Note: the PDK is modified. The flow below ran on ASAP7 with modified .lib files, in which the cells' delays, pin capacitances and power were randomly rescaled. The results are therefore not those of the original ASAP7. The other PDK files (.lef, .gds, wire RC) are unchanged.

==> config.mk <==
export PLATFORM = asap7
export DESIGN_NAME = rand_mask_buffer
export DESIGN_NICKNAME = d
export VERILOG_FILES = /design/src/rtl/led_ti_pkg.sv /design/src/rtl/mask_fifo.sv /design/src/rtl/rand_mask_buffer.sv
export SDC_FILE = /design/constraint.sdc
export NUM_CORES = 1
export LEC_CHECK = 0
export BUFFER_PORTS_ARGS = -buffer_cell BUFx4_ASAP7_75t_R
export CORE_MARGIN = 1
export CORE_UTILIZATION = 55
export CORNER = TC
export CTS_CLUSTER_SIZE = 14
export DETAILED_ROUTE_END_ITERATION = 6
export PLACE_DENSITY = 0.85
export RECOVER_POWER = 25
export REMOVE_ABC_BUFFERS = 1
export SLEW_MARGIN = 20
export SYNTH_ARGS = -nofsm -noshare
export SYNTH_HDL_FRONTEND = slang
export SYNTH_SLANG_ARGS = --single-unit
export TC_NLDM_LIB_FILES = /design/modified/asap7sc7p5t_AO_RVT_TT_nldm_211120.lib /design/modified/asap7sc7p5t_INVBUF_RVT_TT_nldm_220122.lib /design/modified/asap7sc7p5t_OA_RVT_TT_nldm_211120.lib /design/modified/asap7sc7p5t_SIMPLE_RVT_TT_nldm_211120.lib /design/modified/asap7sc7p5t_SEQ_RVT_TT_nldm_220123.lib
export TNS_END_PERCENT = 20
==> constraint.sdc <==
# times in ps, capacitances in fF
create_clock -name clk -period 527 [get_ports clk]
set_input_delay 26.35 -clock clk [delete_from_list [all_inputs] [get_ports clk]]
set_output_delay 26.35 -clock clk [all_outputs]
set_load 1 [all_outputs]
==> src/rtl/led_ti_pkg.sv <==
// rtl/led_ti_pkg.sv - shared widths and mask type for the TI masking datapath
package led_ti_pkg;

   localparam int MASK_W    = 64;
   localparam int NIB_W     = 4;
   localparam int NIB_CNT_W = 4;

   typedef logic [MASK_W-1:0] mask_t;

endpackage

==> src/rtl/mask_fifo.sv <==
// rtl/mask_fifo.sv - small mask-word FIFO with flush, fill level and head output
module mask_fifo
   import led_ti_pkg::*;
#(
   parameter int DEPTH = 2
) (
   input  logic                   clk,
   input  logic                   rst_n,
   input  logic                   push,
   input  logic                   pop,
   input  logic                   flush,
   input  mask_t                  din,
   output mask_t                  head,
   output logic [$clog2(DEPTH):0] count
);

   localparam int PTR_W  = $clog2(DEPTH);
   localparam int FILL_W = PTR_W + 1;
   localparam logic [FILL_W-1:0] DEPTH_L = FILL_W'(DEPTH);

   mask_t             mem [DEPTH];
   logic [PTR_W-1:0]  wr_ptr;
   logic [PTR_W-1:0]  rd_ptr;
   logic              do_pop;
   logic              do_push;

   // A push into a full FIFO is legal only when the head leaves on the same edge.
   assign do_pop  = pop && (count != '0);
   assign do_push = push && ((count < DEPTH_L) || do_pop);
   assign head    = mem[rd_ptr];

   // Storage, pointers and occupancy; flush and reset both return to the empty, zeroed state.
   always_ff @(posedge clk or negedge rst_n) begin
      if (!rst_n) begin
         for (int i = 0; i < DEPTH; i++) mem[i] <= '0;
         wr_ptr <= '0;
         rd_ptr <= '0;
         count  <= '0;
      end else if (flush) begin
         for (int i = 0; i < DEPTH; i++) mem[i] <= '0;
         wr_ptr <= '0;
         rd_ptr <= '0;
         count  <= '0;
      end else begin
         if (do_push) begin
            mem[wr_ptr] <= din;
            wr_ptr      <= wr_ptr + 1'b1;
         end
         if (do_pop) begin
            rd_ptr <= rd_ptr + 1'b1;
         end
         if (do_push && !do_pop) begin
            count <= count + 1'b1;
         end else if (!do_push && do_pop) begin
            count <= count - 1'b1;
         end
      end
   end

endmodule

==> src/rtl/rand_mask_buffer.sv <==
// rtl/rand_mask_buffer.sv - packs LFSR nibbles into mask words, buffers them, guards source health
module rand_mask_buffer
   import led_ti_pkg::*;
#(
   parameter int NIB_PER_WORD = 16,
   parameter int DEPTH        = 2,
   parameter int STUCK_LIMIT  = 8
) (
   input  logic                   clk,
   input  logic                   rst_n,
   input  logic [NIB_W-1:0]       rnd_in,
   input  logic                   rnd_valid,
   input  logic                   flush,
   output mask_t                  mask_out,
   output logic                   mask_valid,
   input  logic                   mask_ready,
   output logic [$clog2(DEPTH):0] fill_level,
   output logic                   health_err
);

   localparam int FILL_W = $clog2(DEPTH) + 1;
   localparam int RUN_W  = $clog2(STUCK_LIMIT + 1);
   localparam logic [NIB_CNT_W-1:0] LAST_NIB = NIB_CNT_W'(NIB_PER_WORD - 1);
   localparam logic [FILL_W-1:0]    DEPTH_L  = FILL_W'(DEPTH);
   localparam logic [RUN_W-1:0]     LIMIT_L  = RUN_W'(STUCK_LIMIT);

   logic [NIB_CNT_W-1:0] pack_cnt;
   mask_t                pack_reg;
   mask_t                word_next;
   logic [NIB_W-1:0]     last_nib;
   logic [RUN_W-1:0]     run_cnt;
   logic [RUN_W-1:0]     run_next;
   logic                 at_last;
   logic                 space;
   logic                 pop;
   logic                 accept;
   logic                 push;
   logic                 trip;

   // Health errors hide the buffered words from the consumer immediately.
   assign mask_valid = (fill_level != '0) && !health_err;
   assign pop        = mask_valid && mask_ready;
   assign at_last    = (pack_cnt == LAST_NIB);
   // A word can only complete if the FIFO has room now or frees a slot on this edge.
   assign space      = (fill_level < DEPTH_L) || pop;
   assign accept     = rnd_valid && !health_err && !flush && (!at_last || space);
   assign push       = accept && at_last;
   assign trip       = accept && ((rnd_in == '0) || (run_next >= LIMIT_L));

   // Current word with the incoming nibble dropped into its slot; this is what gets pushed.
   always_comb begin
      word_next = pack_reg;
      word_next[{pack_cnt, 2'b00} +: NIB_W] = rnd_in;
   end

   // Length of the identical-nibble run if rnd_in is accepted; zero run_cnt means no history.
   always_comb begin
      run_next = RUN_W'(1);
      if ((run_cnt != '0) && (rnd_in == last_nib)) begin
         run_next = run_cnt + 1'b1;
      end
   end

   // Packer: collects accepted nibbles, restarts after each pushed word or on flush/health error.
   always_ff @(posedge clk or negedge rst_n) begin
      if (!rst_n) begin
         pack_cnt <= '0;
         pack_reg <= '0;
      end else if (flush || health_err) begin
         pack_cnt <= '0;
         pack_reg <= '0;
      end else if (accept) begin
         if (at_last) begin
            pack_cnt <= '0;
            pack_reg <= '0;
         end else begin
            pack_cnt <= pack_cnt + 1'b1;
            pack_reg <= word_next;
         end
      end
   end

   // Health monitor: sticky error on a lock-up nibble or an over-long repeat run.
   always_ff @(posedge clk or negedge rst_n) begin
      if (!rst_n) begin
         run_cnt    <= '0;
         last_nib   <= '0;
         health_err <= 1'b0;
      end else if (flush) begin
         run_cnt    <= '0;
         last_nib   <= '0;
         health_err <= 1'b0;
      end else if (accept) begin
         run_cnt  <= run_next;
         last_nib <= rnd_in;
         if (trip) begin
            health_err <= 1'b1;
         end
      end
   end

   mask_fifo #(
      .DEPTH (DEPTH)
   ) u_fifo (
      .clk   (clk),
      .rst_n (rst_n),
      .push  (push),
      .pop   (pop),
      .flush (flush || health_err),
      .din   (word_next),
      .head  (mask_out),
      .count (fill_level)
   );

endmodule

==> asap7_excerpts/config.mk <==
# Some lines of asap7/config.mk
# A value set with ?= is a default, which the design's own settings replace.
export DONT_USE_CELLS          = *x1p*_ASAP7* *xp*_ASAP7*
export DONT_USE_CELLS          += SDF* ICG*
export PLACE_DENSITY ?= 0.60
export MIN_ROUTING_LAYER       ?= M2
export MIN_CLK_ROUTING_LAYER   ?= M4
export MAX_ROUTING_LAYER       ?= M7
==> asap7_excerpts/tech.lef <==
# Some lines of asap7/lef/asap7_tech_1x_201209.lef
LAYER M2
  TYPE ROUTING ;
  DIRECTION HORIZONTAL ;
  WIDTH 0.018 ;
  PITCH 0.045 0.036 ;
END M2
LAYER M3
  TYPE ROUTING ;
  DIRECTION VERTICAL ;
  PITCH 0.036 ;
  WIDTH 0.018 ;
END M3
LAYER M4
  TYPE ROUTING ;
  DIRECTION HORIZONTAL ;
  PITCH 0.048 ;
  WIDTH 0.024 ;
END M4
LAYER M5
  TYPE ROUTING ;
  DIRECTION VERTICAL ;
  PITCH 0.048 ;
  WIDTH 0.024 ;
END M5
LAYER M6
  TYPE ROUTING ;
  DIRECTION HORIZONTAL ;
  PITCH 0.064 ;
  WIDTH 0.032 ;
END M6
LAYER M7
  TYPE ROUTING ;
  DIRECTION VERTICAL ;
  PITCH 0.064 ;
  WIDTH 0.032 ;
  TYPE ROUTING ;
  DIRECTION VERTICAL ;
END M7
# Some lines of asap7/lef/asap7sc7p5t_28_R_1x_220121a.lef
SITE asap7sc7p5t
  CLASS CORE ;
  SIZE 0.054 BY 0.270 ;
END asap7sc7p5t
==> asap7_excerpts/setRC.tcl <==
# Some lines of asap7/setRC.tcl
# Resistance in kohm and capacitance in fF, per um of wire. Final timing uses extracted values instead.
set_layer_rc -layer M2 -resistance 4.62311E-02 -capacitance 1.84542E-01
set_layer_rc -layer M3 -resistance 3.63251E-02 -capacitance 1.53955E-01
set_layer_rc -layer M4 -resistance 2.03083E-02 -capacitance 1.89434E-01
set_layer_rc -layer M5 -resistance 1.93005E-02 -capacitance 1.71593E-01
set_layer_rc -layer M6 -resistance 1.18619E-02 -capacitance 1.76146E-01
set_layer_rc -layer M7 -resistance 1.25311E-02 -capacitance 1.47030E-01
set_wire_rc -signal -resistance 3.23151E-02 -capacitance 1.73323E-01
set_wire_rc -clock -resistance 5.13971E-02 -capacitance 1.44549E-01
==> asap7_excerpts/modified/cells.lib <==
/* Modified .lib (not the original ASAP7 values) */
/* An excerpt, not the whole library; the values are the modified ones that the flow read. Cells:
   for some kinds of gate, the type with the most instances after synthesis (run 1). Some cells of
   the worst setup path after synthesis (run 1) are included. Some of that path's arcs have their
   delay table, with only the index points near the path's slews and loads. The other tables are
   samples, cut to their first index points. Units and nominal conditions, the same in each file,
   are given once. Other cells, attributes and tables are omitted. */
/* /design/modified/asap7sc7p5t_AO_RVT_TT_nldm_211120.lib (modified) */
library (asap7sc7p5t_AO_RVT_TT_nldm_211120) {
  delay_model : table_lookup;
  capacitive_load_unit (1,ff);
  leakage_power_unit : "1pW";
  time_unit : "1ps";
  voltage_unit : "1V";
  nom_voltage : 0.7;
  lu_table_template (delay_template_7x7_x1) {
    variable_1 : input_net_transition;
    variable_2 : total_output_net_capacitance;
  }
  cell (AO21x1_ASAP7_75t_R) {
    area : 0.08748;
    leakage_power () {
      value : 121.333;
    }
    pin (Y) {
      direction : output;
      function : "(A1 * A2) + (B)";
      timing () {
        related_pin : "A1";
        timing_sense : positive_unate;
        timing_type : combinational;
        cell_rise (delay_template_7x7_x1) {
          index_1 ("5, 10, 20");
          index_2 ("0.72, 1.44");
          values ( \
            "23.3916, 27.9828", \
            "24.9459, 29.5349", \
            "27.801, 32.3948" \
          );
        }
      }
    }
    pin (A1) {
      direction : input;
      capacitance : 0.539344;
      rise_capacitance : 0.539344;
      fall_capacitance : 0.531055;
    }
    pin (A2) {
      direction : input;
      capacitance : 0.552919;
      rise_capacitance : 0.552919;
      fall_capacitance : 0.552522;
    }
    pin (B) {
      direction : input;
      capacitance : 0.553615;
      rise_capacitance : 0.547575;
      fall_capacitance : 0.553615;
    }
  }
}
/* /design/modified/asap7sc7p5t_INVBUF_RVT_TT_nldm_220122.lib (modified) */
library (asap7sc7p5t_INVBUF_RVT_TT_nldm_211120) {
  lu_table_template (delay_template_7x7_x1) {
    variable_1 : input_net_transition;
    variable_2 : total_output_net_capacitance;
  }
  power_lut_template (power_template_7x7_x1) {
    variable_1 : input_transition_time;
    variable_2 : total_output_net_capacitance;
  }
  cell (BUFx2_ASAP7_75t_R) {
    area : 0.0729;
    leakage_power () {
      value : 91.4054;
    }
    pin (Y) {
      direction : output;
      function : "A";
      internal_power () {
        related_pin : "A";
        rise_power (power_template_7x7_x1) {
          index_1 ("5, 10, 20");
          index_2 ("1.44, 2.88");
          values ( \
            "0.154676, 0.162073", \
            "0.151432, 0.158214", \
            "0.144679, 0.149009" \
          );
        }
      }
    }
    pin (A) {
      direction : input;
      capacitance : 0.68922;
      rise_capacitance : 0.68922;
      fall_capacitance : 0.689157;
    }
  }
  cell (BUFx4f_ASAP7_75t_R) {
    area : 0.11664;
    pin (Y) {
      direction : output;
      function : "A";
      timing () {
        related_pin : "A";
        timing_sense : positive_unate;
        timing_type : combinational;
        cell_rise (delay_template_7x7_x1) {
          index_1 ("40, 80, 160");
          index_2 ("5.76, 11.52");
          values ( \
            "47.9091, 57.6515", \
            "59.2466, 68.9931", \
            "74.4981, 84.4536" \
          );
        }
      }
    }
    pin (A) {
      direction : input;
      capacitance : 1.29541;
      rise_capacitance : 1.29541;
      fall_capacitance : 1.29484;
    }
  }
  cell (INVx1_ASAP7_75t_R) {
    area : 0.04374;
    leakage_power () {
      value : 28.6489;
    }
    pin (Y) {
      direction : output;
      function : "!A";
      timing () {
        related_pin : "A";
        timing_sense : negative_unate;
        timing_type : combinational;
        cell_rise (delay_template_7x7_x1) {
          index_1 ("5, 10, 20");
          index_2 ("0.72, 1.44, 2.88");
          values ( \
            "9.87722, 14.073, 22.273", \
            "12.4401, 16.6107, 24.7574", \
            "16.5783, 21.8341, 30.2654" \
          );
        }
      }
    }
    pin (A) {
      direction : input;
      capacitance : 0.719116;
      rise_capacitance : 0.719116;
      fall_capacitance : 0.718791;
    }
  }
}
/* /design/modified/asap7sc7p5t_OA_RVT_TT_nldm_211120.lib (modified) */
library (asap7sc7p5t_OA_RVT_TT_nldm_211120) {
  lu_table_template (delay_template_7x7_x1) {
    variable_1 : input_net_transition;
    variable_2 : total_output_net_capacitance;
  }
  power_lut_template (power_template_7x7_x1) {
    variable_1 : input_transition_time;
    variable_2 : total_output_net_capacitance;
  }
  cell (OAI21x1_ASAP7_75t_R) {
    area : 0.11664;
    pin (Y) {
      direction : output;
      function : "(!A1 * !A2) + (!B)";
      timing () {
        related_pin : "A2";
        timing_sense : negative_unate;
        timing_type : combinational;
        cell_rise (delay_template_7x7_x1) {
          index_1 ("20, 40, 80");
          index_2 ("1.44, 2.88, 5.76");
          values ( \
            "27.0177, 35.8841, 53.4588", \
            "33.6167, 43.816, 61.8498", \
            "42.94, 55.7714, 77.0941" \
          );
        }
      }
    }
    pin (A1) {
      direction : input;
      capacitance : 1.21252;
      rise_capacitance : 1.21252;
      fall_capacitance : 1.19578;
    }
    pin (A2) {
      direction : input;
      capacitance : 1.03822;
      rise_capacitance : 1.03822;
      fall_capacitance : 1.03814;
    }
    pin (B) {
      direction : input;
      capacitance : 1.36325;
      rise_capacitance : 1.36092;
      fall_capacitance : 1.36325;
    }
  }
  cell (OAI22x1_ASAP7_75t_R) {
    area : 0.1458;
    leakage_power () {
      value : 207.614;
    }
    pin (Y) {
      direction : output;
      function : "(!A1 * !A2) + (!B1 * !B2)";
      internal_power () {
        related_pin : "B2";
        when : "(!A1 * A2 * !B1)";
        rise_power (power_template_7x7_x1) {
          index_1 ("5, 10");
          index_2 ("0.72, 1.44, 2.88");
          values ( \
            "0.394366, 0.395227, 0.396827", \
            "0.388124, 0.388274, 0.392576" \
          );
        }
      }
    }
    pin (A1) {
      direction : input;
      capacitance : 1.16659;
      rise_capacitance : 1.1491;
      fall_capacitance : 1.16659;
    }
    pin (A2) {
      direction : input;
      capacitance : 1.31694;
      rise_capacitance : 1.31694;
      fall_capacitance : 1.31486;
    }
    pin (B1) {
      direction : input;
      capacitance : 1.06684;
      rise_capacitance : 1.06501;
      fall_capacitance : 1.06684;
    }
    pin (B2) {
      direction : input;
      capacitance : 1.22275;
      rise_capacitance : 1.22275;
      fall_capacitance : 1.20587;
    }
  }
}
/* /design/modified/asap7sc7p5t_SIMPLE_RVT_TT_nldm_211120.lib (modified) */
library (asap7sc7p5t_SIMPLE_RVT_TT_nldm_211120) {
  lu_table_template (delay_template_7x7_x1) {
    variable_1 : input_net_transition;
    variable_2 : total_output_net_capacitance;
  }
  cell (AND3x1_ASAP7_75t_R) {
    area : 0.08748;
    leakage_power () {
      value : 73.5548;
    }
    pin (Y) {
      direction : output;
      function : "(A * B * C)";
      timing () {
        related_pin : "A";
        timing_sense : positive_unate;
        timing_type : combinational;
        cell_rise (delay_template_7x7_x1) {
          index_1 ("5, 10, 20");
          index_2 ("0.72, 1.44, 2.88");
          values ( \
            "21.6842, 25.4287, 31.8327", \
            "22.967, 26.7584, 33.0888", \
            "25.8044, 29.4869, 35.8796" \
          );
        }
      }
    }
    pin (A) {
      direction : input;
      capacitance : 0.589755;
      rise_capacitance : 0.589102;
      fall_capacitance : 0.589755;
    }
    pin (B) {
      direction : input;
      capacitance : 0.553015;
      rise_capacitance : 0.553015;
      fall_capacitance : 0.541101;
    }
    pin (C) {
      direction : input;
      capacitance : 0.55229;
      rise_capacitance : 0.55229;
      fall_capacitance : 0.539277;
    }
  }
  cell (NAND2x1_ASAP7_75t_R) {
    area : 0.08748;
    leakage_power () {
      value : 83.0243;
    }
    pin (Y) {
      direction : output;
      function : "(!A) + (!B)";
    }
    pin (A) {
      direction : input;
      capacitance : 1.109;
      rise_capacitance : 1.109;
      fall_capacitance : 1.06845;
    }
    pin (B) {
      direction : input;
      capacitance : 1.10917;
      rise_capacitance : 1.1075;
      fall_capacitance : 1.10917;
    }
  }
  cell (NAND2x2_ASAP7_75t_R) {
    area : 0.1458;
    pin (Y) {
      direction : output;
      function : "(!A) + (!B)";
      timing () {
        related_pin : "B";
        timing_sense : negative_unate;
        timing_type : combinational;
        cell_fall (delay_template_7x7_x1) {
          index_1 ("20, 40");
          index_2 ("11.52, 23.04");
          values ( \
            "29.4711, 48.2588", \
            "37.2083, 55.8908" \
          );
        }
      }
    }
    pin (A) {
      direction : input;
      capacitance : 2.1527;
      rise_capacitance : 2.1527;
      fall_capacitance : 2.06924;
    }
    pin (B) {
      direction : input;
      capacitance : 2.28426;
      rise_capacitance : 2.28272;
      fall_capacitance : 2.28426;
    }
  }
  cell (NOR2x1_ASAP7_75t_R) {
    area : 0.08748;
    leakage_power () {
      value : 96.0135;
    }
    pin (Y) {
      direction : output;
      function : "(!A * !B)";
      timing () {
        related_pin : "A";
        timing_sense : negative_unate;
        timing_type : combinational;
        cell_rise (delay_template_7x7_x1) {
          index_1 ("5, 10");
          index_2 ("0.72, 1.44");
          values ( \
            "12.3449, 16.0767", \
            "14.3448, 18.1061" \
          );
        }
      }
    }
    pin (A) {
      direction : input;
      capacitance : 0.981333;
      rise_capacitance : 0.944468;
      fall_capacitance : 0.981333;
    }
    pin (B) {
      direction : input;
      capacitance : 0.996836;
      rise_capacitance : 0.996836;
      fall_capacitance : 0.994416;
    }
  }
  cell (OR4x1_ASAP7_75t_R) {
    area : 0.10206;
    leakage_power () {
      value : 69.285;
    }
    pin (Y) {
      direction : output;
      function : "(A) + (B) + (C) + (D)";
      timing () {
        related_pin : "B";
        timing_sense : positive_unate;
        timing_type : combinational;
        cell_fall (delay_template_7x7_x1) {
          index_1 ("40, 80, 160");
          index_2 ("0.72, 1.44, 2.88, 5.76");
          values ( \
            "57.7824, 63.3366, 72.4264, 87.5416", \
            "67.6642, 73.5165, 82.8708, 98.4094", \
            "83.0715, 89.1641, 98.8935, 114.621" \
          );
        }
      }
    }
    pin (A) {
      direction : input;
      capacitance : 0.721372;
      rise_capacitance : 0.721372;
      fall_capacitance : 0.716923;
    }
    pin (B) {
      direction : input;
      capacitance : 0.667745;
      rise_capacitance : 0.6547;
      fall_capacitance : 0.667745;
    }
    pin (C) {
      direction : input;
      capacitance : 0.66281;
      rise_capacitance : 0.649805;
      fall_capacitance : 0.66281;
    }
    pin (D) {
      direction : input;
      capacitance : 0.686351;
      rise_capacitance : 0.671298;
      fall_capacitance : 0.686351;
    }
  }
  cell (TIEHIx1_ASAP7_75t_R) {
    area : 0.04374;
    leakage_power () {
      value : 0.832991;
    }
    pin (H) {
      direction : output;
      function : "1";
    }
  }
  cell (XNOR2x2_ASAP7_75t_R) {
    area : 0.16038;
    leakage_power () {
      value : 134.826;
    }
    pin (Y) {
      direction : output;
      function : "(A * B) + (!A * !B)";
      timing () {
        related_pin : "A";
        timing_sense : positive_unate;
        timing_type : combinational;
        when : "B";
        cell_rise (delay_template_7x7_x1) {
          index_1 ("5, 10, 20");
          index_2 ("1.44, 2.88");
          values ( \
            "22.5675, 26.3761", \
            "23.7574, 27.5655", \
            "26.0743, 29.8697" \
          );
        }
      }
    }
    pin (A) {
      direction : input;
      capacitance : 1.25472;
      rise_capacitance : 1.24923;
      fall_capacitance : 1.25472;
    }
    pin (B) {
      direction : input;
      capacitance : 1.21305;
      rise_capacitance : 1.21305;
      fall_capacitance : 1.07814;
    }
  }
}
/* /design/modified/asap7sc7p5t_SEQ_RVT_TT_nldm_220123.lib (modified) */
library (asap7sc7p5t_SEQ_RVT_TT_nldm_220123) {
  lu_table_template (delay_template_7x7) {
    variable_1 : input_net_transition;
    variable_2 : total_output_net_capacitance;
  }
  power_lut_template (passive_power_template_7x1) {
    variable_1 : input_transition_time;
  }
  cell (DFFASRHQNx1_ASAP7_75t_R) {
    area : 0.37908;
    leakage_power () {
      value : 204.874;
    }
    pin (QN) {
      direction : output;
      function : "IQN";
      timing () {
        related_pin : "CLK";
        timing_sense : non_unate;
        timing_type : rising_edge;
        cell_fall (delay_template_7x7) {
          index_1 ("5, 10, 20");
          index_2 ("2.88, 5.76, 11.52");
          values ( \
            "111.579, 133.871, 169.752", \
            "114.449, 136.742, 172.63", \
            "120.028, 142.325, 178.216" \
          );
        }
      }
    }
    pin (CLK) {
      direction : input;
      capacitance : 0.564737;
      rise_capacitance : 0.564737;
      fall_capacitance : 0.562537;
      internal_power () {
        when : "(!D * !RESETN * !SETN * !QN)";
        rise_power (passive_power_template_7x1) {
          index_1 ("5, 10");
          values ( \
            "0.218951, 0.216569" \
          );
        }
      }
    }
    pin (D) {
      direction : input;
      capacitance : 0.685248;
      rise_capacitance : 0.685248;
      fall_capacitance : 0.681681;
    }
    pin (RESETN) {
      direction : input;
      capacitance : 0.902544;
      rise_capacitance : 0.902544;
      fall_capacitance : 0.899535;
    }
    pin (SETN) {
      direction : input;
      capacitance : 1.31693;
      rise_capacitance : 1.31423;
      fall_capacitance : 1.31693;
    }
    ff (IQN,IQNN) {
      clear : "!SETN";
      clocked_on : "CLK";
      next_state : "!D";
      preset : "!RESETN";
    }
  }
}
# results with the modified .lib
### Word-level counts from Yosys, hierarchy flattened

Index checks and enable logic that the tools add are counted.

* flip-flop bits (word level): 209
* input port bits: 9
* output and inout bits: 68
* logic and storage cells: 91

* add/subtract/negate cells: 7
* magnitude comparators: 5
* eq/ne operators: 2
* shift operators: 2
* muxes and demuxes: 30
* bitwise logic cells: 2
* reduce and logical (&&, ||, !) cells: 33

Operator list (count)
* 64-bit two-way mux: 7
* 128-bit two-way mux: 2
* 128-bit bitwise mux: 1
* 64-bit bitwise mux: 1
* 64-bit demux with 1-bit select: 1
* 4-bit by 8-bit variable shift with 64-bit output (first input constant): 1
* 4-bit by 8-bit indexed part select with 64-bit output: 1
* 4-bit two-way mux: 8
* 1-bit logical AND: 13
* 2-bit nonzero test: 6
* 4-bit by 1-bit adder with 4-bit output (second input constant): 2
* 6-bit negation with 8-bit output: 1
* 1-bit two-way mux: 7
* 2-bit two-way mux: 3
* 1-bit zero test: 5
* 1-bit logical OR: 5
* 4-bit == test: 1
* 4-bit == test (second input constant): 1
* 2-bit greater-or-equal comparator (second input constant): 2
* 4-bit greater-or-equal comparator (second input constant): 1
* 4-bit zero test: 1
* 1-bit NOT with 2-bit output: 2
* 4-bit nonzero test: 1
* 3-bit nonzero test: 1
* 6 further kinds: 7

### Depth between registers and ports, before layout

Gate-level depths: netlist (run 1).

* depth in word-level cells: 13
* gate-level depth with buffers: 7
* depth with buffers taken out: 4

### Hierarchy

A second synthesis (run 1) with hierarchy kept.

* cell total of the unflattened synthesis: 1287
* area, all modules: 178.357 um2

By module, submodules not included
* mask_fifo: times used 1, cells each 725, area an instance 102.206 um2, sequential area each 50.039 um2
* rand_mask_buffer: times used 1, cells each 562, area an instance 76.151 um2, sequential area each 29.189 um2

### Least setup slack after synthesis (run 1)

No wires, ideal clock.

* kind: reg2reg
* start point: register pack_cnt[0]
* end point: register pack_reg[12]
* library setup time: 38.8 ps
* data arrival time: 465.3 ps
* data required time: 488.2 ps
* path slack: 22.9 ps
* stages on the path, launching flop included: 8
* period minus slack after synthesis: 504.1 ps
* cell sequence: DFFASRHQNx1 > OR4x1 > BUFx6f > OAI21x1 > BUFx4f > NAND2x2 > BUFx6f > OAI22x1

* longest elaborated chain between the ends: 6
* elaborated cells on any way between the ends: 12
* those cells by class: add/sub: 1; eq/ne: 1; shift: 2; mux: 4; reduce/logical: 4

RTL lines
* from (decl): line rand_mask_buffer.sv:27 `logic [NIB_CNT_W-1:0] pack_cnt;`
* from (signal assigned): line rand_mask_buffer.sv:77 `pack_cnt <= pack_cnt + 1'b1;`
* 6-bit negation with 8-bit output: line rand_mask_buffer.sv:53 `word_next[{pack_cnt, 2'b00} +: NIB_W] = rnd_in;`
* 4-bit by 8-bit indexed part select with 64-bit output or 4-bit by 8-bit variable shift with 64-bit output (tied branches): line rand_mask_buffer.sv:53
* 64-bit bitwise mux: line rand_mask_buffer.sv:53
* 64-bit two-way mux: line rand_mask_buffer.sv:73 `if (at_last) begin`
* 64-bit two-way mux: line rand_mask_buffer.sv:72 `end else if (accept) begin`
* 64-bit two-way mux: line rand_mask_buffer.sv:69 `end else if (flush || health_err) begin`
* to (signal assigned): line rand_mask_buffer.sv:78 `pack_reg <= word_next;`
* to (decl): line rand_mask_buffer.sv:28 `mask_t pack_reg;`

Several ways; a longest one is shown, not always the timed one. The select of a mux whose other input is x is not followed.
A chain may end at the register's enable or synchronous reset.

### Final worst setup path (run 1)

* start point: register u_fifo.rd_ptr
* end point: output mask_out[35]

* longest elaborated chain between the ends: 4

RTL lines
* from (decl): line mask_fifo.sv:23 `logic [PTR_W-1:0] rd_ptr;`
* from (signal assigned): line mask_fifo.sv:50 `rd_ptr <= rd_ptr + 1'b1;`
* 1-bit NOT with 2-bit output (not written as such): line mask_fifo.sv:30 `assign head = mem[rd_ptr];`
* 64-bit two-way mux (not written as such) (3 in series): line mask_fifo.sv:30
* to (decl): line rand_mask_buffer.sv:14 `output mask_t mask_out,`

Every way passes these cells. The select of a mux whose other input is x is not followed.

### Use of the excerpt's cells after synthesis (run 1)

Cells by type
* DFFASRHQNx1: count 205, area of all instances 77.711 um2
* INVx1: count 132, area of all instances 5.774 um2
* OAI22x1: count 108, area of all instances 15.746 um2
* BUFx2: count 103, area of all instances 7.509 um2
* NAND2x1: count 77, area of all instances 6.736 um2
* AO21x1: count 69, area of all instances 6.036 um2
* AND3x1: count 63, area of all instances 5.511 um2
* OR4x1: count 17, area of all instances 1.735 um2
* NOR2x1: count 15, area of all instances 1.312 um2
* OAI21x1: count 8, area of all instances 0.933 um2
* XNOR2x2: count 5, area of all instances 0.802 um2
* NAND2x2: count 3, area of all instances 0.437 um2
* BUFx4f: count 1, area of all instances 0.117 um2
* TIEHIx1: count 1, area of all instances 0.044 um2
* other types (19): count 280, area of all instances 35.692 um2
* all cells: count 1087, area of all instances 166.095 um2

### Slew, load and delay along the worst setup path after synthesis (run 1)

No wires, ideal clock.

* kind: reg2reg
* launch clock arrival: 0.0 ps

Arc by arc
* DFFASRHQNx1: arc CLK -> QN, edges rise -> fall, slew at the input 0.0 ps, fanout 6, output load 4.72 fF, cell delay 123.0 ps, output arrival 123.0 ps
* OR4x1: arc B -> Y, edges fall -> fall, slew at the input 82.7 ps, fanout 2, output load 2.24 fF, cell delay 79.2 ps, output arrival 202.2 ps
* BUFx6f: arc A -> Y, edges fall -> fall, slew at the input 35.6 ps, fanout 10, output load 7.31 fF, cell delay 46.9 ps, output arrival 249.1 ps
* OAI21x1: arc A2 -> Y, edges fall -> rise, slew at the input 22.1 ps, fanout 5, output load 3.04 fF, cell delay 37.7 ps, output arrival 286.8 ps
* BUFx4f: arc A -> Y, edges rise -> rise, slew at the input 64.1 ps, fanout 10, output load 7.29 fF, cell delay 57.3 ps, output arrival 344.1 ps
* NAND2x2: arc B -> Y, edges rise -> fall, slew at the input 34.3 ps, fanout 10, output load 11.64 fF, cell delay 35.2 ps, output arrival 379.3 ps
* BUFx6f: arc A -> Y, edges fall -> fall, slew at the input 50.9 ps, fanout 10, output load 13.15 fF, cell delay 58.9 ps, output arrival 438.2 ps
* OAI22x1: arc A2 -> Y, edges fall -> rise, slew at the input 33.2 ps, fanout 1, output load 0.69 fF, cell delay 27.1 ps, output arrival 465.3 ps

* data arrival time: 465.3 ps
* data required time: 488.2 ps
* path slack: 22.9 ps

# results with the modified .lib
==> run_results.csv, run 1 <==
group,metric,value,unit
status,status,"finished, violations left",
status,violations,"max-slew violations, negative setup slack",
sta,tightest_slew,396.2,ps
clocking,clock_sinks,205,
final_layout,drive_gt1_share,28.06,%
placed_design,dpl_cell_area,182.4,um2
logic_synthesis,ys_seq_area_share,46.79,%
logic_synthesis,syn_avg_cell_area,0.1528,um2
global_routing,grt_pass1_wl,5652,um
drt,wl,3755,um
final_layout,num_antenna_cells,0,
clocking,clockRootBuffer,"BUFx4",
final_layout,mostFrequentLayoutCells,"DFFASRHQNx1 (205), TIEHIx1 (205), INVx1 (132)",
global_routing,overflow,0,
sta,period_share,110.3,%
global_routing,grt_max_degree,87,
sta,setup_viol_count_final,64,
drt,viasPerCell,8.120,
clocking,cts_tree,"built",
floorplan,core_area,299.5,um2
power_and_ir_drop,ir_worst_vdd,0.001653,V
floorplan,initial_utilization,55.45,%
placed_design,post-place-ws,40.86,ps
clocking,path_clk_slew,31,ps
power_and_ir_drop,powerDensity,3507,mW/mm2
critical_path,startpoint_type,"flop",
sta,worst_slack,-54.49,ps
final_layout,largest_register_ffs,128,
floorplan,dieHeight,19.38,um
sta,rsz0062_at_grt,"yes",
critical_path,cp-end-kind,"primary output",
logic_synthesis,yosysWarnings,1,
final_layout,area_growth,19.46,%
final_layout,fin_area,198.4,um2
drt,drc,0,
final_layout,final_nets,1373,
drt,routedWlPerCell,2.492,um
sta,setup-tns-final,-2452,ps
min_path,holdCritPathClass,"input port to flop",
clocking,clockBufferDepth,3,
logic_synthesis,synth_cell_types,33,
critical_path,worstPathRequired,501,ps
job,max_cap_viol_count,0,
clocking,cts_inserted_buffers,22,
floorplan,die_area,375.5,um2
critical_path,critical_path_class,"flop to primary output",
sta,finClkSkew,15.99,ps
placed_design,dpl.hpwl,2341,um
drt,firstDrtPassIters,4,
power_and_ir_drop,total_power,695.9,uW
sta,slew_violations,48,
drt,drtIter0Drc,367,
placed_design,portBuffers,76,
floorplan,row_count,64,
clocking,clk_latency,175,ps
floorplan,num_io_pins,77,
sta,slew_headroom,-23.81,%
global_routing,first_global_vias,10810,
logic_synthesis,synth_seq_cells,205,
sta,period_minus_slack,581.5,ps
sta,fmax,1.720,GHz
critical_path,cp_max_fo,8,
floorplan,fp.dieW,19.38,um
logic_synthesis,synthCells,1087,
critical_path,arrival,555,ps
power_and_ir_drop,p_leak,136.1,nW
placed_design,gp_congestion,0.5947,
sta,hold_viol_final,0,
global_routing,track_usage,11.68,%
drt,ant_nets,0,
sta,whs,8.910,ps
logic_synthesis,netlist_area,166.1,um2
drt,routed-via-count,12240,
clocking,htree_levels,1,
[routing by layer]
metal	GRT usage (%)	vias to the layer above	routed length [um]
M3	24.70	1180	1932
M7	0	-	0
M1	-	4217	-
M6	0	0	3
M4	2.220	126	578
M5	2.320	2	110
M2	27.78	6712	1130
[cell families (layout without fill, tap and decap cells)]
group           count (synthesis)  after routing  share of synthesized area, %
other cells                     1            205                       0.02633
flops                         205            205                         46.79
buf+inv                       255            343                         9.489
simple gates                  270            270                         15.40
compound gates                350            350                         27.72
xor+xnor                        6              6                        0.5794
[where the power goes]
group | leakage (nW) | switching (mW) | internal [mW] | total [mW]
Clock | 5.91 | 0.186 | 0.209 | 0.395
Combinational | 110 | 0.0701 | 0.0214 | 0.0916
Sequential | 20.5 | 0.00266 | 0.207 | 0.209
Total | 136 | 0.258 | 0.437 | 0.696
[worst paths after layout]
check	start	to	slack, ps	depth (start not counted)
setup / recovery	u_fifo.rd_ptr$_DFFE_PN0P_	mask_out[35]	-54	6
setup reg to reg	pack_cnt[2]$_DFFE_PN0P_	health_err$_DFFE_PN0P_	16	6
min in group asynchronous	rst_n	u_fifo.mem[31]$_DFFE_PN0P_	21	6
hold reg to reg	u_fifo.mem[125]$_DFFE_PN0P_	u_fifo.mem[125]$_DFFE_PN0P_	100	1
hold / removal	rnd_valid	pack_reg[17]$_DFFE_PN0P_	9	6
max in group asynchronous	rst_n	u_fifo.mem[88]$_DFFE_PN0P_	303	8
[final cells by class]
class | count | area (um2)
clock buffer | 39 | 6.488
inverter | 132 | 5.774
tie | 205 | 8.967
multi-input combinational | 626 | 74.39
sequential | 205 | 77.71
timing repair buffer | 172 | 21.36
fill | 1328 | 101.1
tap | 128 | 3.732
[cell usage after synthesis]
cell type	number	area [um2]
AO32x1	27	3.149
AO22x1	9	1.181
AND4x1	36	3.674
XNOR2x2	5	0.8019
OR2x2	1	0.08748
BUFx4f	1	0.1166
AND5x1	20	2.333
BUFx2	103	7.509
BUFx6f	12	1.750
AO21x1	69	6.036
DFFASRHQNx1	205	77.71
OA21x2	73	7.450
OR5x1	11	1.283
NOR2x1	15	1.312
AO31x2	39	9.098
AOI211x1	6	1.050
TIEHIx1	1	0.04374
AND2x2	14	1.225
AOI21x1	3	0.3499
OR4x2	1	0.1166
OR4x1	17	1.735
OA211x2	7	0.8165
INVx1	132	5.774
BUFx3	7	0.6124
OAI21x1	8	0.9331
NAND3x1	1	0.1604
AO211x2	1	0.2333
OAI22x1	108	15.75
NAND2x1	77	6.736
OR3x1	11	0.9623
AND3x1	63	5.511
NAND2x2	3	0.4374
XOR2x2	1	0.1604
[worst max-delay path, cell delays in order (launching register included)]
cell	delay, ps
DFFASRHQNx1	123
BUFx3	58
BUFx6f	42
BUFx16f	48
NAND2x1	19
OA21x2	40
BUFx4	41
[through the flow]
step,instances,utilization [%]
finish,1507,66.24
global route,1507,66.24
CTS,1497,64.19
detailed placement,1421,60.88
global placement,1421,60.88
floorplan,1168,-
[what timing repair did]
action	CTS	global route
hold buffers	31	0
endpoints found under the hold margin	311	0
endpoints found under the setup margin	64	65
pin swaps	3	46
setup buffers	4	1
cloned	2	7
(Power assumes the default switching activity.)
==> inputs of run 2 (changes only) <==
--- a/config.mk
+++ b/config.mk
@@ -5,7 +5,9 @@
 export SDC_FILE = /design/constraint.sdc
 export NUM_CORES = 1
 export LEC_CHECK = 0
+export ABC_AREA = 1
 export BUFFER_PORTS_ARGS = -buffer_cell BUFx4_ASAP7_75t_R
+export CORE_ASPECT_RATIO = 1.25
 export CORE_MARGIN = 1
 export CORE_UTILIZATION = 55
 export CORNER = TC
# results with the modified .lib
==> run 2 against run 1 <==
  * Highest routed layer is now M5
  * Total power grew 27%
  * Utilization shrank 1.5 points
  * Clock power shrank 11%
  * Clock-buffer cell count shrank 1
  * Combinational power grew to 3.1 times the previous value
  * Largest cell class is now multi-input gates
  * Maximum frequency grew 3.4%
  * Synthesized cell count grew 16%
  * The flow still finishes with violations (max-slew violations, negative setup slack)
  * Worst hold slack gained 8.9 ps
  * Sequential cell count grew 4
==> run_results.csv, run 2 <==
group,metric,value,unit
critical_path,cp-end-kind,"primary output",
drt,ant_nets,0,
drt,drtIter0Drc,325,
drt,routed-via-count,12230,
logic_synthesis,async_reset_ff_share,100.0,%
drt,viasPerCell,7.018,
logic_synthesis,synth_most_common_cell,"NAND2x1",
critical_path,r2r_setup_slack,6,ps
critical_path,worstPathRequired,501,ps
final_layout,final_core_util,64.78,%
critical_path,startpoint_type,"flop",
logic_synthesis,synthFlopType,"DFFASRHQNx1",
clocking,clockRootBuffer,"BUFx4",
logic_synthesis,synthCells,1264,
job,max_cap_viol_count,0,
placed_design,post-place-ws,1.896,ps
critical_path,arrival,536,ps
power_and_ir_drop,powerDensity,4247,mW/mm2
floorplan,fp.dieW,18.09,um
drt,firstDrtPassIters,4,
sta,setup-tns-final,-1795,ps
sta,slew_violations,87,
sta,slew_headroom,-20.73,%
sta,worst_slack,-35.49,ps
clocking,clock_sinks,209,
sta,setup_viol_count_final,64,
placed_design,dpl.hpwl,2373,um
global_routing,overflow,0,
clocking,clockBufferDepth,3,
drt,wl,3639,um
placed_design,portBuffers,76,
global_routing,grt_max_degree,104,
status,status,"finished, violations left",
logic_synthesis,yosysTopAreaCell,"DFFASRHQNx1",
critical_path,max_stage_delay,116,ps
logic_synthesis,netlist_top_cells_area,"DFFASRHQNx1 (45%), NAND2x1 (11%), OAI21x1 (7.5%)",
critical_path,critical_path_class,"flop to primary output",
drt,m4WireLength,387,um
logic_synthesis,synth_top_area_share,44.54,%
status,violations,"max-slew violations, negative setup slack",
sta,tightest_slew,386.3,ps
power_and_ir_drop,ir_worst_vdd,0.001843,V
logic_synthesis,synth_seq_cells,209,
final_layout,final_common_cell,"NAND2x1",
critical_path,critical-path-top-delay-family,"buffers and inverters",
floorplan,dieHeight,22.11,um
final_layout,largest_register_ffs,128,
final_layout,drive_gt1_share,23.32,%
power_and_ir_drop,p_leak,139.8,nW
critical_path,path_cells,"BUFx3 > BUFx16f > AND2x2 > AOI21x1 > BUFx4",
global_routing,first_global_vias,11570,
sta,hold_viol_final,0,
sta,rsz0062_at_grt,"yes",
clocking,cts_inserted_buffers,22,
critical_path,cp_max_fo,31,
clocking,clk_latency,177,ps
final_layout,fillerInstances,1589,
final_layout,area_growth,16.70,%
logic_synthesis,syn_avg_cell_area,0.1407,um2
sta,period_share,106.7,%
sta,finClkSkew,13.67,ps
logic_synthesis,ys_seq_area_share,44.54,%
drt,wl_m2,1171,um
floorplan,num_io_pins,77,
sta,fmax,1.778,GHz
placed_design,gp_congestion,0.5519,
final_layout,final_nets,1590,
logic_synthesis,synth_cell_types,27,
logic_synthesis,synthTopCellsByCount,"NAND2x1 (214), DFFASRHQNx1 (209), AO21x1 (151)",
floorplan,die_area,399.8,um2
sta,period_minus_slack,562.5,ps
logic_synthesis,yosysWarnings,1,
global_routing,track_usage,11.17,%
floorplan,core_area,320.4,um2
final_layout,mostFrequentLayoutCells,"NAND2x1 (213), DFFASRHQNx1 (209), TIEHIx1 (209)",
critical_path,worst_path_max_delay_cell,"DFFASRHQNx1",
logic_synthesis,netlist_area,177.9,um2
drt,routedWlPerCell,2.088,um
drt,wl_m3,1979,um
critical_path,worst-path-buf-inv,3,
min_path,holdCritPathClass,"input port to flop",
drt,drc,0,
global_routing,grt_pass1_wl,5878,um
clocking,htree_levels,1,
clocking,cts_tree,"built",
floorplan,initial_utilization,55.51,%
clocking,path_clk_slew,31,ps
final_layout,num_antenna_cells,0,
floorplan,row_count,74,
run 2: changes by cell type in the layout (fill, tap and decap cells not counted), sizes merged, moves of 18 or more:
cell	previous run	this run
NAND2	80	254
INV	132	100
AND2	14	88
AO31	39	0
AO32	27	0
AND4	36	3
OA21	73	11
OAI22	108	4
OR4	18	0
AND5	20	2
OAI21	8	114
AOI21	3	61
AO21	69	151
NOR2	15	96
run 2: per-stage QoR:
| stage | hold WS (ps) | power [mW] | instances | area, um2 |
|---|---|---|---|---|
| after global routing | 7.663 | 0.9108 | 1743 | 207.6 |
| after global placement | 38.52 | 0.5087 | 1658 | 195.9 |
| after detailed placement | 37.97 | 0.5106 | 1658 | 195.9 |
| final | 17.77 | 0.8817 | 1743 | 207.6 |
| after CTS | 5.086 | 0.8758 | 1739 | 206.0 |
| after floorplan | -8.780 | 0.4302 | 1388 | 178.1 |
run 2: cell type report:
| cell class | instances | area, um2 | area share [%] |
|---|---|---|---|
| Clock buffer | 38 | 5.307 | 2.557 |
| Tap cell | 148 | 4.316 | 2.079 |
| Timing Repair Buffer | 168 | 19.04 | 9.173 |
| Sequential cell | 209 | 79.23 | 38.17 |
| Multi-Input combinational cell | 871 | 86.01 | 41.43 |
| Tie cell | 209 | 9.142 | 4.404 |
| Timing Repair inverter | 1 | 0.1021 | 0.04916 |
| Inverter | 99 | 4.447 | 2.142 |
run 2: path summary, 6_finish.rpt:
check | cells after the start | start | end
worst max-delay path | 5 | u_fifo.rd_ptr$_DFFE_PN0P_ | mask_out[15]
worst min-delay path | 7 | rnd_in[1] | u_fifo.mem[85]$_DFFE_PN0P_
worst max register to register | 7 | pack_cnt[1]$_DFFE_PN0P_ | u_fifo.mem[58]$_DFFE_PN0P_
worst min register to register | 1 | u_fifo.mem[89]$_DFFE_PN0P_ | u_fifo.mem[89]$_DFFE_PN0P_
max in group asynchronous | 8 | rst_n | u_fifo.mem[111]$_DFFE_PN0P_
min in group asynchronous | 6 | rst_n | u_fifo.mem[92]$_DFFE_PN0P_
run 2: cell families (layout without fill, tap and decap cells):
logic type	after synthesis	count (layout)	synth area share [%]
flops	209	209	44.54
other cells	1	209	0.02459
xor+xnor	7	7	0.6311
buf+inv	183	306	7.459
compound gates	343	343	20.02
simple gates	521	521	27.32
run 2: metal layers:
| metal | part of all wire [%] | GRT usage [%] | vias to the layer above |
|---|---|---|---|
| M1 | - | - | 4483 |
| M2 | 32 | 25.25 | 6835 |
| M3 | 54 | 24.87 | 809 |
| M4 | 11 | 1.762 | 105 |
| M5 | 2.8 | 2.414 | 0 |
| M6 | 0 | 0 | 0 |
| M7 | 0 | 0 | - |
run 2: worst min-delay path, stage by stage:
cell	delay, ps
BUFx2	24
BUFx2	30
BUFx4	45
AND2x2	27
AO21x1	38
NAND2x1	18
OAI21x1	15
run 2: timing repair:
action                     in CTS  in global routing
hold buffers                   32                  1
hold endpoints to repair      388                  1
cloned                          7                  0
setup endpoints to repair      91                167
pin swaps                       1                  0
setup buffers                   4                  1
run 2: where the power goes:
group	switching [mW]	total, mW	internal (mW)	leakage, nW
Combinational	0.175	0.288	0.113	114
Clock	0.186	0.350	0.164	4.58
Sequential	0.0104	0.244	0.233	21.4
==> inputs of run 3 (changes only) <==
--- a/config.mk
+++ b/config.mk
@@ -13,7 +13,7 @@
 export CORNER = TC
 export CTS_CLUSTER_SIZE = 14
 export DETAILED_ROUTE_END_ITERATION = 6
-export PLACE_DENSITY = 0.85
+export PLACE_DENSITY_LB_ADDON = 0.12
 export RECOVER_POWER = 25
 export REMOVE_ABC_BUFFERS = 1
 export SLEW_MARGIN = 20
# results with the modified .lib
==> run 3 against run 2 <==
  * The run still ends with max-slew violations, negative setup slack unresolved
  * First-iteration DRC count is 20% lower
  * Sequential cell count stayed put
  * Sequential share of layout area grew 0.47 points
  * Utilization down 0.80 points
  * Combinational power decreased by 6%
  * Routed wire length down 0.36%
  * Register-to-register slack better by 13 ps
  * Die area unchanged
  * Global-route usage decreased by 0.27 points
  * Critical endpoint is now mask_out[49]
  * Largest power group unchanged
==> run_results.csv, run 3 (synthesized netlist as in run 2, its figures left out) <==
group,metric,value,unit
status,status,"finished, violations left",
status,violations,"max-slew violations, negative setup slack",
clocking,clock_sinks,209,
critical_path,worst_path_max_delay_cell,"DFFASRHQNx1",
final_layout,drive_gt1_share,22.16,%
drt,routedWlPerCell,2.094,um
placed_design,gp_congestion,0.5543,
drt,drc,0,
global_routing,grt_pass1_wl,5723,um
final_layout,area_growth,15.27,%
floorplan,fp.dieW,18.09,um
critical_path,critical_path_class,"flop to primary output",
drt,drtIter0Drc,259,
drt,top_layer_used,"M5",
final_layout,fin_area,205.0,um2
sta,tightest_slew,398.3,ps
placed_design,dpl.hpwl,2402,um
floorplan,dieHeight,22.11,um
floorplan,num_io_pins,77,
critical_path,cp_max_fo,18,
clocking,clk_latency,178,ps
sta,rsz0062_at_grt,"yes",
drt,viasPerCell,6.928,
clocking,cts_setup_buffers,0,
sta,period_minus_slack,569.7,ps
sta,slew_headroom,-24.47,%
critical_path,max_stage_delay,133,ps
global_routing,first_global_vias,11050,
critical_path,arrival,543,ps
floorplan,die_area,399.8,um2
power_and_ir_drop,p_leak,136.4,nW
global_routing,track_usage,10.91,%
drt,firstDrtPassIters,4,
min_path,hp-start,"mask_ready",
final_layout,final_nets,1580,
sta,fmax,1.755,GHz
power_and_ir_drop,total_power,865.8,uW
critical_path,worstPathRequired,501,ps
critical_path,startpoint_type,"flop",
floorplan,initial_utilization,55.51,%
placed_design,post-place-ws,20.57,ps
clocking,path_clk_slew,31,ps
sta,hold_viol_final,0,
critical_path,cp-end-kind,"primary output",
final_layout,final_core_util,63.99,%
drt,m4WireLength,338,um
floorplan,core_area,320.4,um2
drt,ant_nets,0,
critical_path,startpoint,"u_fifo.rd_ptr$_DFFE_PN0P_",
clocking,cts_tree,"built",
placed_design,portBuffers,76,
sta,worst_slack,-42.67,ps
final_layout,mostFrequentLayoutCells,"NAND2x1 (214), DFFASRHQNx1 (209), TIEHIx1 (209)",
floorplan,row_count,74,
sta,slew_violations,91,
drt,routed-via-count,12000,
power_and_ir_drop,ir_worst_vdd,0.002267,V
final_layout,largest_register_ffs,128,
job,max_cap_viol_count,0,
global_routing,overflow,0,
placed_design,dpl_cell_area,196.2,um2
global_routing,grt_max_degree,91,
final_layout,num_antenna_cells,0,
sta,setup_viol_count_final,64,
drt,wl_m2,1287,um
clocking,htree_levels,1,
sta,finClkSkew,16.36,ps
critical_path,regToRegStartpoint,"health_err$_DFFE_PN0P_",
clocking,clockRootBuffer,"BUFx4",
critical_path,path_cells,"INVx3 > BUFx6f > NOR2x1 > AO21x1 > BUFx4",
drt,wl_m3,1941,um
sta,period_share,108.1,%
power_and_ir_drop,powerDensity,4223,mW/mm2
final_layout,final_common_cell,"NAND2x1",
clocking,clockBufferDepth,3,
clocking,cts_inserted_buffers,22,
drt,wl,3626,um
min_path,holdCritPathClass,"input port to flop",
-- run 3: cell count changes in the layout (fill, tap and decap cells not counted), sizes merged --
cell  change
BUF      -11
-- run 3: per-layer routing --
metal | GRT usage (%) | vias to the layer above
M7 | 0 | -
M6 | 0 | 0
M5 | 1.525 | 0
M4 | 1.949 | 68
M3 | 24.06 | 638
M2 | 25.46 | 6831
M1 | - | 4462
-- run 3: final cells by class --
type / count / area [um2]
repair buffers: 159 / 17.32
flip-flops and latches: 209 / 79.23
clock inverters: 1 / 0.1021
fillers: 1777 / 115.4
multi-input cells: 871 / 85.35
inverters: 99 / 4.418
clock buffers: 36 / 5.161
well taps: 148 / 4.316
tie cells: 209 / 9.142
-- run 3: worst paths after layout --
path                       slack (ps)  cells past startpoint                    endpoint
max in group asynchronous         233                      8    pack_reg[24]$_DFFE_PN0P_
hold / removal                     15                      6   u_fifo.rd_ptr$_DFFE_PN0P_
min in group asynchronous          18                      6  u_fifo.mem[86]$_DFFE_PN0P_
setup / recovery                  -43                      5                mask_out[49]
setup reg to reg                   19                      8   u_fifo.mem[1]$_DFFE_PN0P_
hold reg to reg                    95                      1  u_fifo.mem[70]$_DFFE_PN0P_
-- run 3: repair_timing --
| action | CTS | global route |
|---|---|---|
| gates cloned | 0 | 2 |
| pin swaps | 0 | 3 |
| setup endpoints to repair | 64 | 145 |
| hold buffers | 31 | 0 |
| endpoints found under the hold margin | 392 | 0 |
-- run 3: metrics by stage --
step / setup TNS (ps) / instances / hold slack [ps]
CTS: -1840 / 1728 / 8.426
global placement: 0 / 1660 / 46.59
finish: -1576 / 1732 / 15.11
floorplan: -87779 / 1388 / -8.780
global route: -2973 / 1732 / 5.426
detailed placement: 0 / 1660 / 46.09
-- run 3: report_power, final --
group	switching (mW)	total (mW)	internal, mW
Combinational	0.168	0.272	0.104
Sequential	0.0107	0.244	0.233
Clock	0.188	0.350	0.162
Total	0.367	0.866	0.499
-- run 3: critical path: cells and delay by family (launching register included) --
| family | cells | cell delay [ps] |
|---|---|---|
| buffers and inverters | 3 | 171 |
| DFF | 1 | 133 |
| AOI/OAI and AO/OA | 1 | 36 |
| and+or+nand+nor | 1 | 21 |
